===== src/rtl/cbus_pkg.sv =====
// Shared constants for the C-bus I/O target: register indices, STATUS bit positions, FSM states.
package cbus_pkg;
  localparam logic [1:0] REG_DATA    = 2'd0;
  localparam logic [1:0] REG_STATUS  = 2'd1;
  localparam logic [1:0] REG_IRQMASK = 2'd2;
  localparam logic [1:0] REG_SCRATCH = 2'd3;

  localparam int ST_RX_NE   = 0;
  localparam int ST_TX_FULL = 1;
  localparam int ST_TX_OVF  = 2;
  localparam int ST_RX_UNF  = 3;
  localparam int ST_IRQ     = 4;

  typedef enum logic [1:0] {S_IDLE, S_WAIT, S_ACTIVE} state_e;
endpackage


===== src/rtl/cbus_sync_fifo.sv =====
// Byte FIFO with valid/ready on both sides; a push into a full FIFO is accepted when a pop frees the slot.
module cbus_sync_fifo #(
  parameter int DEPTH = 4,
  parameter int W     = 8
) (
  input  logic         clk,
  input  logic         rst_n,
  input  logic [W-1:0] in_data,
  input  logic         in_valid,
  output logic         in_ready,
  output logic [W-1:0] out_data,
  output logic         out_valid,
  input  logic         out_ready,
  output logic         empty,
  output logic         full
);
  localparam int AW = $clog2(DEPTH);

  logic [AW:0]  wr_ptr, rd_ptr;
  logic [W-1:0] mem [DEPTH];
  logic         push, pop;

  assign empty     = (wr_ptr == rd_ptr);
  assign full      = (wr_ptr[AW] != rd_ptr[AW]) && (wr_ptr[AW-1:0] == rd_ptr[AW-1:0]);
  assign out_valid = !empty;
  assign out_data  = mem[rd_ptr[AW-1:0]];
  assign pop       = out_valid && out_ready;
  assign in_ready  = !full || out_ready;
  assign push      = in_valid && in_ready;

  always_ff @(posedge clk or negedge rst_n) begin
    if (!rst_n) begin
      wr_ptr <= '0;
      rd_ptr <= '0;
    end else begin
      if (push) wr_ptr <= wr_ptr + 1'b1;
      if (pop)  rd_ptr <= rd_ptr + 1'b1;
    end
  end

  always_ff @(posedge clk) begin
    if (push) mem[wr_ptr[AW-1:0]] <= in_data;
  end
endmodule


===== src/rtl/cbus_io_target.sv =====
// C-bus I/O responder: decodes strobed I/O cycles, holds IORDY for WAIT_CYC clocks, bridges to byte FIFOs.
// Optional macro CBUS_TGT_IRQ_EN enables the IRQMASK register and ir_o.
module cbus_io_target
  import cbus_pkg::*;
#(
  parameter logic [15:0] BASE_ADDR   = 16'h00D0,
  parameter int          WAIT_CYC    = 4,
  parameter int          FIFO_DEPTH  = 4,
  parameter int          SYNC_STAGES = 2
) (
  input  logic        clk,
  input  logic        sysrst_n,
  input  logic [23:0] ab_i,
  input  logic [15:0] db_i,
  output logic [7:0]  db_o,
  output logic        db_oe,
  input  logic        ior0_i,
  input  logic        iow0_i,
  output logic        iordy_o,
  output logic        iordy_oe,
  output logic        ir_o,
  output logic [7:0]  tx_data,
  output logic        tx_valid,
  input  logic        tx_ready,
  input  logic [7:0]  rx_data,
  input  logic        rx_valid,
  output logic        rx_ready
);
  localparam int CW = $clog2(WAIT_CYC + 1);

  state_e                 state_q, state_d;
  logic [SYNC_STAGES-1:0] ior_sync, iow_sync;
  logic                   ior_s, iow_s, ior_d, iow_d;
  logic                   start_rd, start_wr, hit, end_cyc, rd_end;
  logic [1:0]             idx_q;
  logic                   is_rd;
  logic [CW-1:0]          cnt;
  logic [7:0]             rd_q, wr_q, rd_mux, scratch, status;
  logic                   apply, tx_push, tx_in_rdy, tx_empty, tx_full;
  logic [7:0]             rx_head;
  logic                   rx_ne, rx_pop, rx_empty, rx_full;
  logic                   tx_ovf, rx_unf;
  logic [1:0]             irq_mask;

  // Strobes idle high, so the synchronizers reset to 1 to avoid a false falling edge.
  always_ff @(posedge clk or negedge sysrst_n) begin
    if (!sysrst_n) begin
      ior_sync <= '1;
      iow_sync <= '1;
      ior_d    <= 1'b1;
      iow_d    <= 1'b1;
    end else begin
      ior_sync <= {ior_sync[SYNC_STAGES-2:0], ior0_i};
      iow_sync <= {iow_sync[SYNC_STAGES-2:0], iow0_i};
      ior_d    <= ior_s;
      iow_d    <= iow_s;
    end
  end

  assign ior_s    = ior_sync[SYNC_STAGES-1];
  assign iow_s    = iow_sync[SYNC_STAGES-1];
  // A falling strobe only starts a cycle while the other strobe is high.
  assign start_rd = ior_d && !ior_s && iow_s;
  assign start_wr = iow_d && !iow_s && ior_s;
  assign hit      = (ab_i[15:3] == BASE_ADDR[15:3]) && (ab_i[0] == BASE_ADDR[0]);
  assign end_cyc  = is_rd ? ior_s : iow_s;
  assign rd_end   = (state_q == S_ACTIVE) && end_cyc && is_rd;

  always_ff @(posedge clk or negedge sysrst_n) begin
    if (!sysrst_n) state_q <= S_IDLE;
    else           state_q <= state_d;
  end

  always_comb begin
    state_d = state_q;
    case (state_q)
      S_IDLE:   if ((start_rd || start_wr) && hit) state_d = S_WAIT;
      S_WAIT:   if (cnt == '0) state_d = S_ACTIVE;
      S_ACTIVE: if (end_cyc) state_d = S_IDLE;
      default:  state_d = S_IDLE;
    endcase
  end

  assign iordy_o  = 1'b0;
  assign iordy_oe = (state_q == S_WAIT);
  assign db_oe    = is_rd && (state_q != S_IDLE);
  assign db_o     = db_oe ? rd_q : 8'h00;

  assign status = {3'b000, ir_o, rx_unf, tx_ovf, tx_full, rx_ne};

  always_comb begin
    rd_mux = 8'h00;
    case (ab_i[2:1])
      REG_DATA:    rd_mux = rx_ne ? rx_head : 8'h00;
      REG_STATUS:  rd_mux = status;
      REG_IRQMASK: rd_mux = {6'b0, irq_mask};
      REG_SCRATCH: rd_mux = scratch;
      default:     rd_mux = 8'h00;
    endcase
  end

  assign tx_push = apply && (idx_q == REG_DATA);
  assign rx_pop  = rd_end && (idx_q == REG_DATA) && rx_ne;

  always_ff @(posedge clk or negedge sysrst_n) begin
    if (!sysrst_n) begin
      idx_q   <= '0;
      is_rd   <= 1'b0;
      cnt     <= '0;
      rd_q    <= '0;
      wr_q    <= '0;
      apply   <= 1'b0;
      scratch <= '0;
      tx_ovf  <= 1'b0;
      rx_unf  <= 1'b0;
    end else begin
      apply <= (state_q == S_WAIT) && (cnt == '0) && !is_rd;
      if ((state_q == S_IDLE) && (start_rd || start_wr) && hit) begin
        idx_q <= ab_i[2:1];
        is_rd <= start_rd;
        cnt   <= CW'(WAIT_CYC - 1);
        rd_q  <= rd_mux;
      end else if ((state_q == S_WAIT) && (cnt != '0)) begin
        cnt <= cnt - 1'b1;
      end
      if ((state_q == S_WAIT) && (cnt == '0) && !is_rd) wr_q <= db_i[7:0];
      if (apply && (idx_q == REG_SCRATCH)) scratch <= wr_q;
      if (tx_push && !tx_in_rdy) tx_ovf <= 1'b1;
      if (rd_end && (idx_q == REG_DATA) && !rx_ne) rx_unf <= 1'b1;
      // Reading STATUS clears the sticky error flags once the host has seen them.
      if (rd_end && (idx_q == REG_STATUS)) begin
        tx_ovf <= 1'b0;
        rx_unf <= 1'b0;
      end
    end
  end

`ifdef CBUS_TGT_IRQ_EN
  logic ir_q;
  always_ff @(posedge clk or negedge sysrst_n) begin
    if (!sysrst_n) begin
      irq_mask <= '0;
      ir_q     <= 1'b0;
    end else begin
      if (apply && (idx_q == REG_IRQMASK)) irq_mask <= wr_q[1:0];
      ir_q <= |(irq_mask & {tx_empty, rx_ne});
    end
  end
  assign ir_o = ir_q;
`else
  assign irq_mask = 2'b00;
  assign ir_o     = 1'b0;
`endif

  cbus_sync_fifo #(.DEPTH(FIFO_DEPTH), .W(8)) u_tx (
    .clk(clk), .rst_n(sysrst_n),
    .in_data(wr_q), .in_valid(tx_push), .in_ready(tx_in_rdy),
    .out_data(tx_data), .out_valid(tx_valid), .out_ready(tx_ready),
    .empty(tx_empty), .full(tx_full)
  );

  cbus_sync_fifo #(.DEPTH(FIFO_DEPTH), .W(8)) u_rx (
    .clk(clk), .rst_n(sysrst_n),
    .in_data(rx_data), .in_valid(rx_valid), .in_ready(rx_ready),
    .out_data(rx_head), .out_valid(rx_ne), .out_ready(rx_pop),
    .empty(rx_empty), .full(rx_full)
  );

  logic unused_ok;
  assign unused_ok = ^{ab_i[23:16], db_i[15:8], tx_empty, rx_empty, rx_full};
endmodule


===== config.mk =====
export PLATFORM = asap7
export DESIGN_NAME = cbus_io_target
export DESIGN_NICKNAME = d
export VERILOG_FILES = /design/src/rtl/cbus_pkg.sv /design/src/rtl/cbus_sync_fifo.sv /design/src/rtl/cbus_io_target.sv
export SDC_FILE = /design/constraint.sdc
export NUM_CORES = 1
export LEC_CHECK = 0
export ABC_AREA = 1
export BUFFER_PORTS_ARGS = -buffer_cell BUFx3_ASAP7_75t_R
export CORE_AREA = 1 1 14.7 14.9
export CORNER = TC
export CTS_CLUSTER_SIZE = 30
export DETAILED_ROUTE_END_ITERATION = 6
export DIE_AREA = 0 0 15.7 15.9
export GPL_TIMING_DRIVEN = 0
export PLACE_DENSITY = 0.86
export SLEW_MARGIN = 20
export SYNTH_ARGS = -nofsm -noshare
export SYNTH_HDL_FRONTEND = slang
export SYNTH_SLANG_ARGS = --single-unit

===== constraint.sdc =====
# times in ps, capacitances in fF
create_clock -name clk -period 630 [get_ports clk]
set_clock_uncertainty 20 [all_clocks]
set_input_delay 126 -clock clk [delete_from_list [all_inputs] [get_ports clk]]
set_output_delay 126 -clock clk [all_outputs]
set_load 2 [all_outputs]

==> results.py <==
metrics = {
    "grt": {
        "overflow": 0,
        "grt_usage_pct": 9.26,
        "grt_pass1_vias": 6355,
        "grt_max_degree": 54,
        "grt_pass1_wl_mm": 2.94,
    },
    "detailed_routing": {
        "drc_errors": 0,
        "routed_wl_mm": 1.76,
        "vias_per_cell": 6.46,
        "first_pass_iters": 4,
        "postRouteAntennaNets": 0,
        "drt-wirelength-per-cell_um": 1.76,
        "drt_iter0_markers": 184,
        "via_count": 6436,
    },
    "floorplanning": {
        "die_h_um": 15.9,
        "dieArea_um2": 250,
        "rows": 51,
        "core_area_um2": 188,
        "initial_utilization_pct": 56.2,
        "dieWidth_um": 15.7,
        "ios": 76,
    },
    "clock_tree": {
        "holdBufCountCts": 0,
        "clk_root_buffer_cell": "BUFx4",
        "cts.htree.levels": 4,
        "cts_setup_buffers": 0,
        "cts_sinks": 117,
        "cts_tree": "built",
        "clock_path_buffers": 2,
        "insertion_delay_ps": 86,
        "clkTransAtPathRegs_ps": 14,
        "cts-buffers-inserted": 17,
        "postCtsResizedCells": 0,
    },
    "sta": {
        "relSlewSlack_pct": 40.6,
        "hold_violations": 0,
        "fin_setup_tns_ps": 0,
        "fmax_mhz": 2190,
        "worstMarginPinSlew_ps": 190,
        "setup_viol": 0,
        "holdWs_ps": 23.9,
        "worst_slack_ps": 173,
        "min_period_ps": 457,
        "rsz0062_at_grt": "no",
        "min_period_over_period_pct": 72.6,
        "slew_viol_final": 0,
    },
    "final_layout": {
        "finalInstanceArea_um2": 122,
        "nets": 935,
        "antennaDiodeCount": 0,
        "fill_cells": 928,
        "drive_gt1_share_pct": 26.7,
        "area_delta_synth_final_pct": 15.1,
        "final_cell_count_no_fill": 996,
    },
    "yosys": {
        "ys_types": 36,
        "yosysMostFrequentCell": "INVx1",
        "yosysSeqAreaShare_pct": 36.7,
        "synthArstFlopShare_pct": 45.3,
        "ys_ff_latch": 117,
        "postSynthCellCount": 762,
        "yosys_most_used_dff": "DFFHQNx1",
        "yosysTopAreaCellShare_pct": 19.0,
        "synth_common_cells": "INVx1, OAI21x1, NAND3x1",
        "ys_top_cells_by_area": "DFFASRHQNx1, DFFHQNx1, NAND3x1",
        "netlist_area_um2": 106,
        "yosys.area.top_type": "DFFASRHQNx1",
        "ys_warn_count": 1,
        "avgSynthCellArea_um2": 0.139,
    },
    "place": {
        "dp_hpwl_mm": 1.35,
        "post-place-ws_ps": 261,
        "io_buffers": 47,
        "gp_congestion": 0.567,
        "dp_cells": 964,
        "place_area_um2": 115,
    },
    "critical_path": {
        "crit_path_start_kind": "flop",
        "crit_type": "reg2out",
        "cp-end-kind": "output port",
        "critPathMaxFanout": 10,
        "critPathArrivalTime_ps": 311,
        "crit_required_ps": 484,
    },
    "min_path": {
        "hold_class": "reg2reg",
    },
    "power": {
        "power_density_nw_per_um2": 7460,
        "power_leakage_nw": 101,
        "ir_drop_mv": 2.79,
    },
    "run_status": {
        "status": "complete, no violations",
    },
    "flow_run": {
        "cap_viol_max_count": 0,
    },
}
[final cells by class]
cell class,count,area [um2],share of cell area (%)
multi-input cells,467,55.9,45.9
flip-flops and latches,117,38.8,31.8
clock buffers,27,6.17,5.07
inverters,131,5.90,4.85
plain buffers,45,5.10,4.19
repair buffers,47,4.11,3.38
well taps,102,2.97,2.44
tie cells,55,2.41,1.98
clock inverters,5,0.423,0.347
[state kept, by name, summed over array words and instances, names as in the netlist, 2 cells and up]
signal and cells:
wr_q 8, u_rx.wr_ptr 3, ior_sync 2, iow_sync 2
u_tx.rd_ptr 3, state_q 2, cnt 3, u_rx.mem 32
u_tx.wr_ptr 3, idx_q 2, u_rx.rd_ptr 3, scratch 8
rd_q 8, u_tx.mem 32
[cells by family (layout without fill, tap and decap cells)]
logic type      after synthesis  count (layout)  synth area share, %
simple gates                277             277                 31.8
buf+inv                     176             255                 10.4
compound gates              173             173                 18.5
flops                       117             117                 36.7
xor+xnor                     17              17                 2.62
other cells                   2              55               0.0827
[power by group]
| group | switching [mW] | internal (mW) |
|---|---|---|
| logic | 0.200 | 0.134 |
| clock network | 0.0968 | 0.210 |
| registers | 0.0196 | 0.247 |
| total | 0.317 | 0.591 |
[final timing paths]
kind                       slack, ps  cells after the start                  endpoint                  startpoint
setup / recovery                 173                      4                tx_data[5]  u_tx.rd_ptr[0]$_DFFE_PN0P_
min in group asynchronous         48                      1       rd_q[4]$_DFFE_PN0P_                    sysrst_n
max in group asynchronous        456                      1           iow_d$_DFF_PN1_                    sysrst_n
hold reg to reg                   24                      1     ior_sync[1]$_DFF_PN1_       ior_sync[0]$_DFF_PN1_
setup reg to reg                 318                      7  u_rx.mem[3][4]$_DFFE_PP_      state_q[0]$_DFFE_PN0P_
hold / removal                    24                      1     ior_sync[1]$_DFF_PN1_       ior_sync[0]$_DFF_PN1_
[layout by cell type (no fill, tap or decap), drive strengths merged]
master,n
INV,136
BUF,119
NAND2,102
OAI21,84
NOR2,68
NAND3,67
DFFHQN,64
DFFASRHQN,53
TIEHI,53
AO21,40
AOI21,28
AND2,16
AND3,15
XOR2,9
AO221,8
XNOR2,8
OAI22,7
NOR3,4
OR3,3
AO22,2
OA21,2
TIELO,2
OA211,1
OR2,1
AOI211,1
AND4,1
[per-layer routing]
layer | track usage, % | vias to the layer above | wire length [um]
M3 | 20.5 | 252 | 960
M4 | 2.14 | 64 | 113
M5 | 2.93 | 0 | 59
M1 | - | 2587 | -
M7 | 0 | - | 0
M6 | 0 | 0 | 0
M2 | 19.3 | 3533 | 623
[worst max-delay path, cell delays in order, from the launching register on]
cell and delay, ps:
DFFASRHQNx1 75, INVx2 43, NOR2x1 46, AO221x1 42, BUFx3 21
[metrics by stage]
step	util (%)	total power, mW
after CTS	64.7	0.911
after global placement	61.2	0.602
after floorplan	-	0.560
after global routing	64.7	0.934
after detailed placement	61.2	0.606
final	64.7	0.907
(Power assumes the default switching activity.)
